==> config.mk <==
export PLATFORM = ihp-sg13g2
export DESIGN_NAME = mac_table_reader_flat
export DESIGN_NICKNAME = d
export VERILOG_FILES = /design/src/rtl/mac_table_reader_pkg.sv /design/src/rtl/mac_table_reader_if.sv /design/src/rtl/mac_table_reader_dst_capture.sv /design/src/rtl/mac_table_reader.sv /design/src/flat_wrapper.sv
export SDC_FILE = /design/constraint.sdc
export NUM_CORES = 1
export LEC_CHECK = 0
export ABC_CLOCK_PERIOD_IN_PS = 3900
export BUFFER_PORTS_ARGS = -buffer_cell sg13g2_buf_2
export CAP_MARGIN = 25
export CELL_PAD_IN_SITES_DETAIL_PLACEMENT = 1
export CELL_PAD_IN_SITES_GLOBAL_PLACEMENT = 2
export CORE_ASPECT_RATIO = 0.8
export CORE_UTILIZATION = 29
export DETAILED_ROUTE_END_ITERATION = 12
export GPL_ROUTABILITY_DRIVEN = 0
export PLACE_DENSITY = 0.95
export SYNTH_ARGS = -nofsm -noshare
export SYNTH_HDL_FRONTEND = slang
export SYNTH_SLANG_ARGS = --single-unit
export TNS_END_PERCENT = 30
==> constraint.sdc <==
create_clock -name clk -period 3.9 [get_ports clk]
set_input_delay 0.39 -clock clk [delete_from_list [all_inputs] [get_ports clk]]
set_output_delay 0.39 -clock clk [all_outputs]
set_load 0.03 [all_outputs]
==> src/rtl/mac_table_reader_pkg.sv <==
// Shared types and constants for the per-port GMII receive path and the switch MAC table.
package gmii_router_definitions;

  localparam int unsigned PORT_NUMBER    = 4;
  localparam int unsigned PORT_W         = $clog2(PORT_NUMBER);
  localparam int unsigned MAC_TABLE_SIZE = 16;
  localparam int unsigned TBL_W          = $clog2(MAC_TABLE_SIZE);
  localparam logic [7:0]  GMII_SFD       = 8'hD5;

  typedef struct packed {
    logic [7:0] data;
    logic       dv;
    logic       err;
  } gmii_interface;

  typedef struct packed {
    logic              valid;
    logic [47:0]       mac;
    logic [PORT_W-1:0] port;
  } mac_table_entry;

  typedef mac_table_entry [MAC_TABLE_SIZE-1:0] switch_table;

  typedef enum logic [2:0] {
    IDLE,
    PREAMBLE,
    DST_MAC,
    SEARCH,
    DONE,
    WAIT_END
  } reader_state_t;

  function automatic logic [PORT_NUMBER-1:0] port_onehot(input logic [PORT_W-1:0] p);
    port_onehot = PORT_NUMBER'(1) << p;
  endfunction

  function automatic logic [PORT_NUMBER-1:0] flood_mask(input int unsigned this_port);
    flood_mask = ~(PORT_NUMBER'(1) << this_port);
  endfunction

endpackage

==> src/rtl/mac_table_reader_if.sv <==
// Ingress GMII stream and route-decision outputs of one receive port.
interface mac_table_reader_if;
  import gmii_router_definitions::*;

  gmii_interface          gmii_rxd_in;
  logic                   route_valid;
  logic [PORT_NUMBER-1:0] route_mask;
  logic                   route_hit;
  logic                   busy;

  modport master (
    output gmii_rxd_in,
    input  route_valid, route_mask, route_hit, busy
  );

  modport slave (
    input  gmii_rxd_in,
    output route_valid, route_mask, route_hit, busy
  );
endinterface

==> src/rtl/mac_table_reader_dst_capture.sv <==
// Shifts in the six destination-MAC bytes following the SFD and tracks header errors.
module gmii_dst_mac_capture
  import gmii_router_definitions::*;
(
  input  logic          clk,
  input  logic          rst,
  input  reader_state_t state,
  input  gmii_interface gmii,
  output logic [47:0]   dst_mac,
  output logic          dst_valid,
  output logic          dst_drop
);

  logic [47:0] dst_q;
  logic [2:0]  cnt_q;
  logic        drop_q;
  logic [47:0] shifted;
  logic        hdr_byte;

  // The complete address is presented combinationally in the byte-5 cycle so the
  // reader can decide group/drop without waiting for the register to settle.
  always_comb begin
    shifted   = {dst_q[39:0], gmii.data};
    hdr_byte  = (state == DST_MAC) && gmii.dv;
    dst_valid = hdr_byte && (cnt_q == 3'd5);
    dst_mac   = dst_valid ? shifted : dst_q;
    dst_drop  = drop_q || (hdr_byte && gmii.err);
  end

  always_ff @(posedge clk) begin
    if (rst) begin
      dst_q  <= '0;
      cnt_q  <= '0;
      drop_q <= 1'b0;
    end else if (state == PREAMBLE) begin
      if (gmii.dv && (gmii.data == GMII_SFD)) begin
        cnt_q  <= '0;
        drop_q <= 1'b0;
      end
    end else if (hdr_byte) begin
      dst_q  <= shifted;
      cnt_q  <= cnt_q + 3'd1;
      drop_q <= dst_drop;
    end
  end

endmodule

==> src/rtl/mac_table_reader.sv <==
// Per-frame route decision: captures the destination MAC and scans the switch table one entry per clock.
module mac_table_reader
  import gmii_router_definitions::*;
#(
  parameter int unsigned THIS_PORT  = 0,
  parameter int unsigned TABLE_SIZE = MAC_TABLE_SIZE
)(
  input  logic        clk,
  input  logic        rst,
  input  switch_table src_MAC_table,
  mac_table_reader_if.slave bus
);

  localparam logic [PORT_NUMBER-1:0] FLOOD    = flood_mask(THIS_PORT);
  localparam logic [TBL_W-1:0]       LAST_IDX = TBL_W'(TABLE_SIZE - 1);
  localparam logic [PORT_W-1:0]      OWN_PORT = PORT_W'(THIS_PORT);

  reader_state_t          state_q, state_d;
  logic [TBL_W-1:0]       idx_q, idx_d;
  logic [PORT_NUMBER-1:0] mask_q, mask_d;
  logic                   hit_q, hit_d;
  logic                   gap_q;

  gmii_interface  rx;
  logic [47:0]    dst_mac;
  logic           dst_valid;
  logic           dst_drop;
  mac_table_entry entry;
  logic           entry_match;

  assign rx = bus.gmii_rxd_in;

  gmii_dst_mac_capture u_capture (
    .clk       (clk),
    .rst       (rst),
    .state     (state_q),
    .gmii      (rx),
    .dst_mac   (dst_mac),
    .dst_valid (dst_valid),
    .dst_drop  (dst_drop)
  );

  // gap_q records that dv was low last cycle; it starts cleared so a frame cut by
  // reset is ignored until the line goes quiet.
  always_ff @(posedge clk) begin
    if (rst) begin
      state_q <= IDLE;
      idx_q   <= '0;
      mask_q  <= '0;
      hit_q   <= 1'b0;
      gap_q   <= 1'b0;
    end else begin
      state_q <= state_d;
      idx_q   <= idx_d;
      mask_q  <= mask_d;
      hit_q   <= hit_d;
      gap_q   <= !rx.dv;
    end
  end

  always_comb begin
    state_d     = state_q;
    idx_d       = idx_q;
    mask_d      = mask_q;
    hit_d       = hit_q;
    entry       = src_MAC_table[idx_q];
    entry_match = entry.valid && (entry.mac == dst_mac);

    unique case (state_q)
      IDLE: begin
        if (rx.dv && gap_q) state_d = PREAMBLE;
      end
      PREAMBLE: begin
        if (!rx.dv)                      state_d = IDLE;
        else if (rx.data == GMII_SFD)    state_d = DST_MAC;
      end
      DST_MAC: begin
        if (!rx.dv) begin
          state_d = IDLE;
        end else if (dst_valid) begin
          if (dst_drop) begin
            state_d = DONE;
            mask_d  = '0;
            hit_d   = 1'b0;
          end else if (dst_mac[40]) begin
            state_d = DONE;
            mask_d  = FLOOD;
            hit_d   = 1'b0;
          end else begin
            state_d = SEARCH;
            idx_d   = '0;
          end
        end
      end
      SEARCH: begin
        if (entry_match) begin
          state_d = DONE;
          hit_d   = 1'b1;
          mask_d  = (entry.port == OWN_PORT) ? '0 : port_onehot(entry.port);
        end else if (idx_q == LAST_IDX) begin
          state_d = DONE;
          mask_d  = FLOOD;
          hit_d   = 1'b0;
        end else begin
          idx_d = idx_q + TBL_W'(1);
        end
      end
      DONE: begin
        state_d = rx.dv ? WAIT_END : IDLE;
      end
      WAIT_END: begin
        if (!rx.dv) state_d = IDLE;
      end
      default: state_d = IDLE;
    endcase
  end

  always_comb begin
    bus.route_valid = (state_q == DONE);
    bus.route_mask  = mask_q;
    bus.route_hit   = hit_q;
    bus.busy        = (state_q != IDLE);
  end

endmodule

==> src/flat_wrapper.sv <==
// flat-port wrapper written by rule: the top's interface ports become plain ports
module mac_table_reader_flat import gmii_router_definitions::*;
#(
  parameter int unsigned THIS_PORT  = 0,
  parameter int unsigned TABLE_SIZE = MAC_TABLE_SIZE
)
  (clk, rst, src_MAC_table, bus_gmii_rxd_in, bus_route_valid, bus_route_mask, bus_route_hit, bus_busy);
  mac_table_reader_if bus_i ();
  input  logic clk;
  input  logic rst;
  input  switch_table src_MAC_table;
  input wire logic [$bits(bus_i.gmii_rxd_in)-1:0] bus_gmii_rxd_in;
  output wire logic [$bits(bus_i.route_valid)-1:0] bus_route_valid;
  output wire logic [$bits(bus_i.route_mask)-1:0] bus_route_mask;
  output wire logic [$bits(bus_i.route_hit)-1:0] bus_route_hit;
  output wire logic [$bits(bus_i.busy)-1:0] bus_busy;
  assign bus_i.gmii_rxd_in = bus_gmii_rxd_in;
  assign bus_route_valid = bus_i.route_valid;
  assign bus_route_mask = bus_i.route_mask;
  assign bus_route_hit = bus_i.route_hit;
  assign bus_busy = bus_i.busy;
  mac_table_reader #(.THIS_PORT(THIS_PORT), .TABLE_SIZE(TABLE_SIZE)) u_core (.clk(clk), .rst(rst), .src_MAC_table(src_MAC_table), .bus(bus_i));
endmodule
==> results of run 1 <==
kinds of logic (layout without fill, tap and decap cells):
family	after synthesis	count (layout)	synth area share (%)
xor gates and xnor gates	32	32	2.460
muxes	262	262	46.63
other	2	65	0.07686
and+or+nand+nor	323	323	14.82
buffers and inverters	140	1000	9.444
DFF	64	64	16.60
AOI/OAI and AO/OA	185	185	9.967
final cells by class:
type                       count  area [sq um]  area share [%]
clock buffer                  17         771.1           2.853
inverter                      13         72.58          0.2685
multi-input combinational    802         13950           51.63
sequential                    64          3135           11.60
tie                           65         471.7           1.746
timing repair buffer         970          8620           31.90
critical path, delay by kind of cell, from the launching register on:
kind | cells | cell delay, ns
simple gates | 5 | 1.09
buf+inv | 2 | 0.66
compound gates | 3 | 0.46
flops | 1 | 0.38
mux | 1 | 0.33
xor+xnor | 1 | 0.13
cells in the mapped netlist:
library cell	n	area share (%)
buf_8	26	3.2
a21o_1	4	0.27
inv_1	12	0.35
nor4_1	3	0.17
nor3_1	10	0.48
inv_2	1	0.038
xnor2_1	10	0.77
and2_1	19	0.91
nand2_1	153	5.9
nand4_1	14	0.81
a221oi_1	7	0.54
mux4_1	203	41
or4_1	2	0.15
a22oi_1	79	4.5
or3_1	1	0.067
nor2b_2	2	0.13
buf_1	45	1.7
xor2_1	22	1.7
nor3_2	1	0.086
nor2_1	20	0.77
o21ai_1	24	1.2
nor4_2	7	0.81
nor2b_1	20	0.96
mux2_1	59	5.7
a21oi_2	2	0.15
tielo	1	0.038
nand3_1	12	0.58
buf_2	19	0.91
nand2b_1	45	2.2
tiehi	1	0.038
dfrbpq_1	64	17
and4_1	3	0.23
buf_4	35	2.7
or2_1	6	0.29
buf_16	2	0.48
a21oi_1	69	3.3
nand3b_1	5	0.34
metal layers:
layer / GRT usage (%) / vias to the layer above / routed length, um
Metal1: - / 5990 / -
Metal2: 38.44 / 6755 / 53020
Metal3: 25.95 / 599 / 48940
Metal4: 0.9320 / 44 / 6032
Metal5: 0.2610 / - / 814
power groups by stage:
| stage | logic [W] | clock network (W) | registers [W] |
|---|---|---|---|
| 2_1_floorplan | 0.000350 | 0 | 0.000925 |
| 3_3_place_gp | 0.000689 | 0 | 0.000935 |
| 3_5_place_dp | 0.000703 | 0 | 0.000935 |
| 4_1_cts | 0.000707 | 0.000881 | 0.000928 |
| 5_1_grt | 0.000758 | 0.000905 | 0.000931 |
| 6_report | 0.000720 | 0.000876 | 0.000929 |
worst max path at each step:
stage,start,end,slack [ns]
after global placement,bus_gmii_rxd_in[1],u_core.bus.route_mask[2]$_SDFFE_PP0P_,0.80
after CTS,u_core.idx_q[2]$_SDFFE_PP0P_,u_core.bus.route_mask[3]$_SDFFE_PP0P_,0.73
after floorplan,bus_gmii_rxd_in[1],u_core.state_q[2]$_SDFFE_PP0P_,1.68
after global routing,u_core.u_capture.cnt_q[0]$_SDFFE_PP0P_,u_core.bus.route_mask[1]$_SDFFE_PP0P_,0.51
after detailed placement,bus_gmii_rxd_in[1],u_core.bus.route_mask[3]$_SDFFE_PP0P_,0.67
final,u_core.idx_q[0]$_SDFFE_PP0P_,u_core.bus.route_mask[1]$_SDFFE_PP0P_,0.71
through the flow:
| step | total power (W) | area, sq um | util (%) |
|---|---|---|---|
| 3_5_place_dp | 0.001638 | 26250 | 40.67 |
| 2_1_floorplan | 0.001275 | 19350 | - |
| 4_1_cts | 0.002516 | 27030 | 41.86 |
| 3_3_place_gp | 0.001624 | 26250 | 40.67 |
| 5_1_grt | 0.002595 | 27030 | 41.86 |
| 6_report | 0.002525 | 27030 | 41.86 |
sequential cells by signal, indices dropped and copies added, names as in the netlist:
name	count
u_core.bus.route_hit	1
u_core.bus.route_mask	3
u_core.gap_q	1
u_core.idx_q	4
u_core.state_q	3
u_core.u_capture.cnt_q	3
u_core.u_capture.drop_q	1
u_core.u_capture.dst_q	48
cell usage in the layout, fill, tap and decap left out, types with 14 or more instances in the layout:
master    synthesis  layout
mux2_1           59      59
nand2_1         153     153
buf_2            19     845
nor2b_1          20      20
mux4_1          203     203
nand2b_1         45      45
xor2_1           22      22
dfrbpq_1         64      64
buf_1            45     121
nor2_1           20      20
a21oi_1          69      69
buf_16            2      17
nand4_1          14      14
tiehi             1      64
and2_1           19      19
o21ai_1          24      24
a22oi_1          79      79
==> metrics.csv, run 1 <==
stage;metric;value;unit
run_status;status;finished with violations;
run_status;violations;fanout limit;
setup_path;path_class;flop to flop;
timing;holdWs;0.2953;ns
yosys;synth_warnings;1;
setup_path;crit_fanout;8;
clocking;htreeDepth;4;
power_and_ir_drop;power.density;93.43;mW/mm^2
clocking;insertion_delay;0.22;ns
timing;slew_headroom;75.86;%
clocking;cts_tree;built;
clocking;cts_buffers;17;
route;drtAntennaViolNets;0;
cells_and_area;antennaDiodeCount;0;
cells_and_area;drive_gt1_share;45.52;%
timing;finalSetupViolCount;0;
grt;grt_overflow;0;
flow_run;drv_cap;0;
route;drt-total-wl;108.8;mm
cells_and_area;fillerInstances;4646;
route;drtIter0Drc;1211;
placed_design;port_buffers;833;
setup_path;cp-end-kind;flop;
setup_path;critPathRequiredTime;3.98;ns
placed_design;post-dp-hpwl;99.35;mm
floorplanning;num_rows;60;
power_and_ir_drop;switchingPower;0.0005690;W
timing;hold_viol;0;
clocking;cts_buffer_depth;2;
placed_design;place_inst;1914;
timing;final_max_slew_viol_count;0;
min_path;hold_class;flop to flop;
clocking;cts_resized;0;
clocking;cts_sinks;64;
route;drc;0;
cells_and_area;fin_nets;2761;
clocking;cts.clk_slew.worst_paths;0.02;ns
grt;grt_pass1_vias;13570;
power_and_ir_drop;p_seq_share;36.8;%
timing;finalCritPeriodShare;81.68;%
power_and_ir_drop;p_leak;2331;nW
grt;track_usage;16.08;%
floorplanning;start_util;29.26;%
grt;grt_max_degree;17;
floorplanning;io_pins;835;
floorplanning;core_area;0.06456;sq mm
setup_path;r2r-start;u_core.idx_q[0]$_SDFFE_PP0P_;
power_and_ir_drop;p_sw_share;22.53;%
setup_path;max_stage_delay;0.38;ns
route;vias;13390;
floorplanning;fp.dieH;263.3;um
timing;tightest_slew;0.6053;ns
cells_and_area;area_growth;43.08;%
clocking;ctsHoldBuffers;0;
route;dr.pass1.iters;5;
setup_path;cp-start-kind;flop;
floorplanning;die_area;0.08433;sq mm
power_and_ir_drop;internal-power;0.001954;W
setup_path;r2r_slack;0.71;ns
timing;fin_setup_tns;0;ns
placed_design;place_ws;0.6731;ns
timing;rsz0062_at_grt;false;
floorplanning;die_x;320.3;um
yosys;ys_ff_latch;64;
yosys;seq_area_frac_synth;16.60;%
min_path;min-delay-start;u_core.u_capture.dst_q[40]$_SDFFE_PP0P_;
yosys;postSynthAreaPerCell;18.74;sq um
clocking;postCtsSetupRepairBufs;0;
yosys;synth_cell_type_count;37;
setup_path;r2r_cells;12;
timing;fin_skew;0.003981;ns
setup_path;cp.arrival;3.27;ns
timing;fin_crit;3.186;ns
power_and_ir_drop;clkPwrFrac;34.7;%
floorplanning;num_tap_cells;0;
power_and_ir_drop;p_comb_share;28.5;%
min_path;min_delay_path_depth;2;
cells_and_area;fin_cells;1931;
route;vias_per_cell;6.933;
min_path;worstHoldEndpoint;u_core.u_capture.dst_q[40]$_SDFFE_PP0P_;
yosys;synth_cells;1008;
setup_path;crit_path_top_delay_cell;dfrbpq_1;
timing;clock.fmax;313.9;MHz
grt;antenna_found_initial;1;
grt;grt_pass1_wl;140.6;mm
clocking;root_buffer;buf_16;
yosys;synth_area;0.01889;sq mm
setup_path;r2r-end;u_core.bus.route_mask[1]$_SDFFE_PP0P_;
setup_path;timing.critical_path.cells;buf_1 > buf_1 > mux4_1 > a22oi_1 > nand2_1 > xor2_1 > nor4_2 > nand4_1 > nor4_2 > a21oi_2 > nand3b_1 > o21ai_1;
timing;drv_fanout;1;
timing;fin_ws;0.7144;ns
route;wl_per_cell;56.35;um
power_and_ir_drop;peakVddDrop;6372;uV
No activity file was read; power rests on OpenSTA's default activity.
==> inputs of run 2 (changes only) <==
--- a/config.mk
+++ b/config.mk
@@ -5,16 +5,16 @@
 export SDC_FILE = /design/constraint.sdc
 export NUM_CORES = 1
 export LEC_CHECK = 0
-export ABC_CLOCK_PERIOD_IN_PS = 3900
+export ABC_CLOCK_PERIOD_IN_PS = 3300
 export BUFFER_PORTS_ARGS = -buffer_cell sg13g2_buf_2
 export CAP_MARGIN = 25
 export CELL_PAD_IN_SITES_DETAIL_PLACEMENT = 1
 export CELL_PAD_IN_SITES_GLOBAL_PLACEMENT = 2
 export CORE_ASPECT_RATIO = 0.8
-export CORE_UTILIZATION = 29
+export CORE_UTILIZATION = 27
 export DETAILED_ROUTE_END_ITERATION = 12
 export GPL_ROUTABILITY_DRIVEN = 0
-export PLACE_DENSITY = 0.95
+export PLACE_DENSITY = 0.89
 export SYNTH_ARGS = -nofsm -noshare
 export SYNTH_HDL_FRONTEND = slang
 export SYNTH_SLANG_ARGS = --single-unit
==> constraint.sdc (replaced) <==
create_clock -name clk -period 3.3 [get_ports clk]
set_input_delay 0.33 -clock clk [delete_from_list [all_inputs] [get_ports clk]]
set_output_delay 0.33 -clock clk [all_outputs]
set_load 0.03 [all_outputs]
==> run 2 against run 1 <==
  * The flow still finishes with violations (fanout limit)
  * Flip-flop and latch count is the same
  * Sequential share of layout area shrank 0.10 points
  * Core utilization shrank 2.4 points
  * Wire length grew 1.0%
  * Hold slack lost 0.0073 ns
  * Register-to-register slack lost 0.50 ns
  * Critical path depth is the same
  * Clock power grew 18%
==> metrics.csv, run 2 (same netlist as run 1, synthesis figures left out) <==
stage;metric;value;unit;change
clocking;cts_buffer_depth;2;;unchanged
route;drt-total-wl;109.9;mm;+1.0%
grt;grt_max_degree;17;;unchanged
timing;finalCritPeriodShare;93.49;%;+12 points
run_status;status;finished with violations;;
timing;fin_crit;3.085;ns;-0.1003 ns
cells_and_area;area_growth;44.38;%;
cells_and_area;fillerInstances;5002;;+7.7%
power_and_ir_drop;p_leak;2612;nW;+12%
floorplanning;die_x;330.7;um;+3.2%
floorplanning;num_tap_cells;0;;unchanged
grt;antenna_found_initial;7;;+6
setup_path;path_class;flop to flop;;
clocking;cts_tree;built;;
route;drtIter0Drc;1127;;-6.9%
timing;finalSetupViolCount;0;;unchanged
floorplanning;fp.dieH;271.6;um;+3.2%
setup_path;cp.arrival;3.17;ns;-0.10 ns
timing;rsz0062_at_grt;false;;
timing;fin_ws;0.2147;ns;-0.4997 ns
route;drtAntennaViolNets;0;;unchanged
route;drt-metal2-wl;53.87;mm;+1.6%
floorplanning;io_pins;835;;unchanged
timing;tightest_slew;0.5799;ns;-0.02535 ns
floorplanning;core_area;0.06918;sq mm;+7.2%
route;metal3_length;48.58;mm;-0.74%
floorplanning;die_area;0.08981;sq mm;+6.5%
clocking;htreeDepth;4;;unchanged
cells_and_area;top_regs;u_core.u_capture.dst_q x48, u_core.idx_q x4;;
min_path;min-delay-start;bus_gmii_rxd_in[1];;
cells_and_area;multiInputGateArea;0.01395;sq mm;unchanged
cells_and_area;layout_commonest_cell;buf_2;;
setup_path;r2r-end;u_core.bus.route_mask[1]$_SDFFE_PP0P_;;
floorplanning;start_util;27.30;%;-2.0 points
clocking;cts_buffers;17;;unchanged
power_and_ir_drop;peakVddDrop;3601;uV;-43%
timing;slew_headroom;76.87;%;+1.0 points
cells_and_area;fin_nets;2778;;+0.62%
placed_design;dpl_cell_area;0.02648;sq mm;+0.85%
route;routed-wl-metal4;5.844;mm;-3.1%
timing;hold_viol;0;;unchanged
cells_and_area;fin_area;0.02727;sq mm;+0.91%
setup_path;cp-start-kind;flop;;
clocking;insertion_delay;0.22;ns;about the same
clocking;root_buffer;buf_16;;
timing;final_max_slew_viol_count;0;;unchanged
run_status;violations;fanout limit;;
route;vias;13390;;-0.022%
placed_design;place_ws;0.2482;ns;-0.4250 ns
timing;fin_setup_tns;0;ns;unchanged
route;vias_per_cell;6.857;;-1.1%
clocking;postCtsSetupRepairBufs;0;;unchanged
cells_and_area;regArea;0.003135;sq mm;unchanged
clocking;cts.clk_slew.worst_paths;0.02;ns;about the same
route;wl_per_cell;56.32;um;about the same
clocking;cts_sinks;64;;unchanged
setup_path;r2r-start;u_core.idx_q[0]$_SDFFE_PP0P_;;
timing;drv_fanout;1;;unchanged
cells_and_area;mostFrequentLayoutCells;860 x buf_2, 203 x mux4_1, 153 x nand2_1, 118 x buf_1, 79 x a22oi_1;;
setup_path;crit_fanout;8;;unchanged
timing;holdWs;0.2880;ns;-0.007280 ns
floorplanning;num_rows;62;;+3.3%
timing;clock.fmax;324.1;MHz;+3.3%
placed_design;post-dp-hpwl;100.7;mm;+1.4%
clocking;cts_resized;0;;unchanged
placed_design;port_buffers;833;;unchanged
grt;grt_pass1_vias;13600;;+0.25%
grt;grt_pass1_wl;140.6;mm;about the same
power_and_ir_drop;power.density;109.1;mW/mm^2;+17%
grt;grt_overflow;0;;unchanged
flow_run;drv_cap;0;;unchanged
clocking;ctsHoldBuffers;0;;unchanged
setup_path;cp-end-kind;flop;;
grt;track_usage;15.17;%;-0.91 points
setup_path;critPathRequiredTime;3.38;ns;-0.60 ns
setup_path;r2r_cells;12;;unchanged
setup_path;r2r_slack;0.21;ns;-0.50 ns
min_path;hold_class;input pin to flop;;
route;dr.pass1.iters;5;;unchanged
timing;fin_skew;0.01269;ns;+0.008707 ns
route;highest_layer;Metal5;;
cells_and_area;largest_reg_flops;48;;unchanged
route;drc;0;;unchanged
cells_and_area;top_register;u_core.u_capture.dst_q;;
min_path;worstHoldEndpoint;u_core.gap_q$_SDFF_PP0_;;
min_path;min_delay_path_depth;2;;unchanged
cells_and_area;drive_gt1_share;46.15;%;+0.63 points
[run 2: changes by cell type in the layout (fill, tap and decap cells not counted)]
cell and change:
buf_2 +15, buf_8 +4, antennanp +4, buf_1 -3
buf_4 +1
[run 2: cell type report]
type                       count  area share [%]
antenna                        4         0.07984
clock buffer                  17           2.828
inverter                      13          0.2661
multi-input combinational    802           51.17
sequential                    64           11.50
tie                           65           1.730
timing repair buffer         987           32.43
[run 2: routing by layer]
metal   track usage (%)  vias up
Metal4           0.8710       60
Metal3            23.99      602
Metal5           0.7503        -
Metal1                -     6030
Metal2            36.18     6693
[run 2: critical path: stages (launching register included)]
cell and delay [ns]:
dfrbpq_1 0.40, buf_4 0.24, buf_2 0.22, mux4_1 0.21, nor3_1 0.04, nor4_1 0.36
xor2_1 0.22, nor4_2 0.19, nand4_1 0.17, nor4_2 0.31, a21oi_2 0.22, nand3b_1 0.22
o21ai_1 0.12
[run 2: power breakdown]
group	total (W)	internal, W	switching [W]
Clock	0.00103	0.000741	0.000288
Sequential	0.00110	0.00108	0.0000192
Combinational	0.000844	0.000490	0.000354
[run 2: through the flow]
stage          util, %  std cells  total power (W)
6_report         39.42       1952         0.002974
5_1_grt          39.42       1952         0.003067
4_1_cts          39.39       1948         0.002970
3_5_place_dp     38.27       1931         0.001935
3_3_place_gp     38.27       1931         0.001921
2_1_floorplan        -       1071         0.001507
[run 2: how the worst max path moves through the flow]
stage                            startpoint                               endpoint  slack (ns)  cells after the start
2_1_floorplan            bus_gmii_rxd_in[1]         u_core.state_q[2]$_SDFFE_PP0P_        1.14                     15
3_3_place_gp   u_core.idx_q[0]$_SDFFE_PP0P_  u_core.bus.route_mask[2]$_SDFFE_PP0P_        0.37                     12
3_5_place_dp   u_core.idx_q[0]$_SDFFE_PP0P_  u_core.bus.route_mask[1]$_SDFFE_PP0P_        0.25                     12
4_1_cts        u_core.idx_q[0]$_SDFFE_PP0P_  u_core.bus.route_mask[3]$_SDFFE_PP0P_        0.24                     12
5_1_grt        u_core.idx_q[0]$_SDFFE_PP0P_  u_core.bus.route_mask[1]$_SDFFE_PP0P_        0.08                     12
6_report       u_core.idx_q[0]$_SDFFE_PP0P_  u_core.bus.route_mask[1]$_SDFFE_PP0P_        0.21                     12
==> inputs of run 3 (changes only) <==
--- a/config.mk
+++ b/config.mk
@@ -13,8 +13,8 @@
 export CORE_ASPECT_RATIO = 0.8
 export CORE_UTILIZATION = 27
 export DETAILED_ROUTE_END_ITERATION = 12
-export GPL_ROUTABILITY_DRIVEN = 0
 export PLACE_DENSITY = 0.89
+export SETUP_SLACK_MARGIN = 0.2
 export SYNTH_ARGS = -nofsm -noshare
 export SYNTH_HDL_FRONTEND = slang
 export SYNTH_SLANG_ARGS = --single-unit
==> constraint.sdc (replaced) <==
create_clock -name clk -period 3.3 [get_ports clk]
set_input_delay 0.495 -clock clk [delete_from_list [all_inputs] [get_ports clk]]
set_output_delay 0.495 -clock clk [all_outputs]
set_load 0.03 [all_outputs]
==> run 3 against run 2 <==
  * The run still ends with fanout limit unresolved
  * Setup slack better by 0.15 ns
  * Cell area fell by 0.21%
  * Clock power about the same
  * Via count down 0.10%
  * Global-route usage increased by 0.11 points
  * Non-clock buffer count down 3
  * First-iteration DRC count is 7.7% higher
  * Largest cell class unchanged
  * Sequential power about the same
==> metrics.csv, run 3 (same netlist as run 1, synthesis figures left out) <==
stage;metric;value;unit;change
cells_and_area;drive_gt1_share;46.22;%;+0.071 points
flow_run;drv_cap;0;;unchanged
cells_and_area;largest_reg_flops;48;;unchanged
timing;rsz0062_at_grt;false;;
power_and_ir_drop;p_seq_share;36.8;%;about the same
setup_path;crit_fanout;8;;unchanged
timing;tightest_slew;0.5703;ns;-0.009581 ns
floorplanning;num_tap_cells;0;;unchanged
cells_and_area;mostFrequentLayoutCells;863 x buf_2, 203 x mux4_1, 153 x nand2_1, 115 x buf_1, 79 x a22oi_1;;
floorplanning;core_area;0.06918;sq mm;unchanged
timing;slew_headroom;77.25;%;+0.38 points
setup_path;r2r-end;u_core.bus.route_mask[1]$_SDFFE_PP0P_;;
clocking;cts.clk_slew.worst_paths;0.02;ns;about the same
setup_path;critPathRequiredTime;3.38;ns;about the same
timing;finalCritPeriodShare;88.80;%;-4.7 points
clocking;cts_buffer_depth;2;;unchanged
clocking;ctsHoldBuffers;0;;unchanged
power_and_ir_drop;p_sw_share;22.50;%;+0.26 points
grt;grt_pass1_wl;142.3;mm;+1.2%
setup_path;cp.arrival;3.01;ns;-0.16 ns
power_and_ir_drop;power.density;109.6;mW/mm^2;+0.54%
route;drtAntennaViolNets;0;;unchanged
setup_path;path_class;flop to flop;;
clocking;htreeDepth;4;;unchanged
cells_and_area;fin_cells;1947;;-0.26%
grt;grt_max_degree;17;;unchanged
timing;final_max_slew_viol_count;0;;unchanged
cells_and_area;fin_nets;2775;;-0.11%
placed_design;place_inst;1924;;-0.36%
min_path;worstHoldEndpoint;u_core.u_capture.dst_q[45]$_SDFFE_PP0P_;;
cells_and_area;fin_area;0.02721;sq mm;-0.21%
min_path;min_delay_path_depth;2;;unchanged
timing;hold_viol;0;;unchanged
clocking;cts_buffers;17;;unchanged
setup_path;cp-end-kind;flop;;
clocking;insertion_delay;0.22;ns;about the same
cells_and_area;area_growth;44.07;%;
placed_design;gp_congestion;0.6769;;
timing;fin_setup_tns;0;ns;unchanged
placed_design;post-dp-hpwl;100.6;mm;about the same
grt;grt_overflow;0;;unchanged
floorplanning;io_pins;835;;unchanged
route;dr.pass1.iters;5;;unchanged
cells_and_area;top_register;u_core.u_capture.dst_q;;
placed_design;port_buffers;833;;unchanged
cells_and_area;layout_commonest_cell;buf_2;;
route;metal3_length;48.99;mm;+0.84%
clocking;root_buffer;buf_16;;
route;routed-wl-metal4;5.931;mm;+1.5%
route;vias_per_cell;6.867;;+0.15%
clocking;cts_tree;built;;
timing;fin_skew;0.01333;ns;+0.0006421 ns
timing;finalSetupViolCount;0;;unchanged
route;drtIter0Drc;1214;;+7.7%
route;drt-metal2-wl;54.46;mm;+1.1%
setup_path;r2r_slack;0.37;ns;+0.15 ns
power_and_ir_drop;clkPwrFrac;34.6;%;about the same
timing;drv_fanout;1;;unchanged
route;drc;0;;unchanged
power_and_ir_drop;peakVddDrop;1878;uV;-48%
route;vias;13370;;-0.10%
run_status;status;finished with violations;;
run_status;violations;fanout limit;;
floorplanning;die_x;330.7;um;unchanged
power_and_ir_drop;p_leak;2614;nW;about the same
setup_path;r2r-start;u_core.idx_q[0]$_SDFFE_PP0P_;;
power_and_ir_drop;switchingPower;0.0006714;W;+1.5%
timing;clock.fmax;341.2;MHz;+5.3%
power_and_ir_drop;internal-power;0.002310;W;about the same
setup_path;r2r_cells;14;;+2
power_and_ir_drop;p_comb_share;28.6;%;+0.2 points
floorplanning;die_area;0.08981;sq mm;unchanged
floorplanning;fp.dieH;271.6;um;unchanged
grt;grt_pass1_vias;13640;;+0.29%
floorplanning;num_rows;62;;unchanged
cells_and_area;top_regs;u_core.u_capture.dst_q x48, u_core.idx_q x4;;
route;drt-total-wl;110.8;mm;+0.74%
timing;fin_crit;2.931;ns;-0.1548 ns
grt;antenna_found_initial;5;;-2
clocking;cts_sinks;64;;unchanged
grt;track_usage;15.29;%;+0.11 points
min_path;min-delay-start;u_core.u_capture.dst_q[45]$_SDFFE_PP0P_;;
placed_design;dpl_cell_area;0.02639;sq mm;-0.31%
route;wl_per_cell;56.88;um;+1.0%
min_path;hold_class;flop to flop;;
setup_path;cp-start-kind;flop;;
floorplanning;start_util;27.30;%;unchanged
run 3: cell types whose count changed in the layout (fill, tap and decap cells not counted):
cell       change
antennanp      -2
buf_2          +3
buf_1          -3
buf_8          -1
buf_4          -2
run 3: final cells by class:
cell class / instances / area, sq um
tie cells: 65 / 471.7
diodes: 2 / 10.89
multi-input cells: 802 / 13950
inverters: 13 / 72.58
clock buffers: 17 / 771.1
fillers: 4968 / 41970
flip-flops and latches: 64 / 3135
repair buffers: 984 / 8796
run 3: how the worst max path moves through the flow:
stage | startpoint | end | slack [ns] | cells past startpoint
after floorplan | bus_gmii_rxd_in[1] | u_core.state_q[2]$_SDFFE_PP0P_ | 0.98 | 15
final | u_core.idx_q[0]$_SDFFE_PP0P_ | u_core.bus.route_mask[1]$_SDFFE_PP0P_ | 0.37 | 14
after detailed placement | u_core.idx_q[0]$_SDFFE_PP0P_ | u_core.bus.route_mask[1]$_SDFFE_PP0P_ | 0.25 | 13
after global placement | bus_gmii_rxd_in[1] | u_core.bus.route_mask[3]$_SDFFE_PP0P_ | 0.39 | 12
after global routing | u_core.idx_q[0]$_SDFFE_PP0P_ | u_core.bus.route_mask[1]$_SDFFE_PP0P_ | 0.25 | 14
after CTS | u_core.idx_q[0]$_SDFFE_PP0P_ | u_core.bus.route_mask[1]$_SDFFE_PP0P_ | 0.26 | 13
run 3: metrics by stage:
stage               hold WS, ns  power [W]  utilization, %  worst slack, ns
global route             0.3325   0.003080           39.33           0.2497
floorplan                0.2775   0.001507               -           0.9774
detailed placement       0.3017   0.001945           38.15           0.2487
global placement         0.2904   0.001928           38.15           0.3852
finish                   0.3113   0.002984           39.33           0.3695
CTS                      0.3128   0.002985           39.27           0.2609
run 3: layer usage:
metal   track usage (%)  vias to the layer above  share of wire, %
Metal4           0.9752                       62               5.4
Metal5           0.6311                        -               1.2
Metal1                -                     6016                 -
Metal3            24.13                      604                44
Metal2            36.56                     6689                49
run 3: worst max-delay path: stages (launching register included):
cell and delay, ns:
dfrbpq_1 0.39, buf_8 0.18, buf_1 0.24, buf_1 0.23
mux4_1 0.29, a22oi_1 0.10, nand2_1 0.16, nand2b_1 0.11
nand4_1 0.13, or4_1 0.23, nor4_2 0.12, buf_2 0.14
a21oi_2 0.12, nand3b_1 0.21, o21ai_1 0.14
run 3: power groups by stage:
stage	clock, W	sequential [W]	combinational (W)
final	0.00103	0.00110	0.000853
after global routing	0.00107	0.00110	0.000906
after CTS	0.00104	0.00110	0.000845
after detailed placement	0	0.00111	0.000839
after global placement	0	0.00110	0.000823
after floorplan	0	0.00109	0.000414
run 3: timing repair:
item / in CTS / in global routing
endpoints found under the setup margin: 0 / 4
gates resized for setup: 0 / 0
setup buffers: 0 / 4
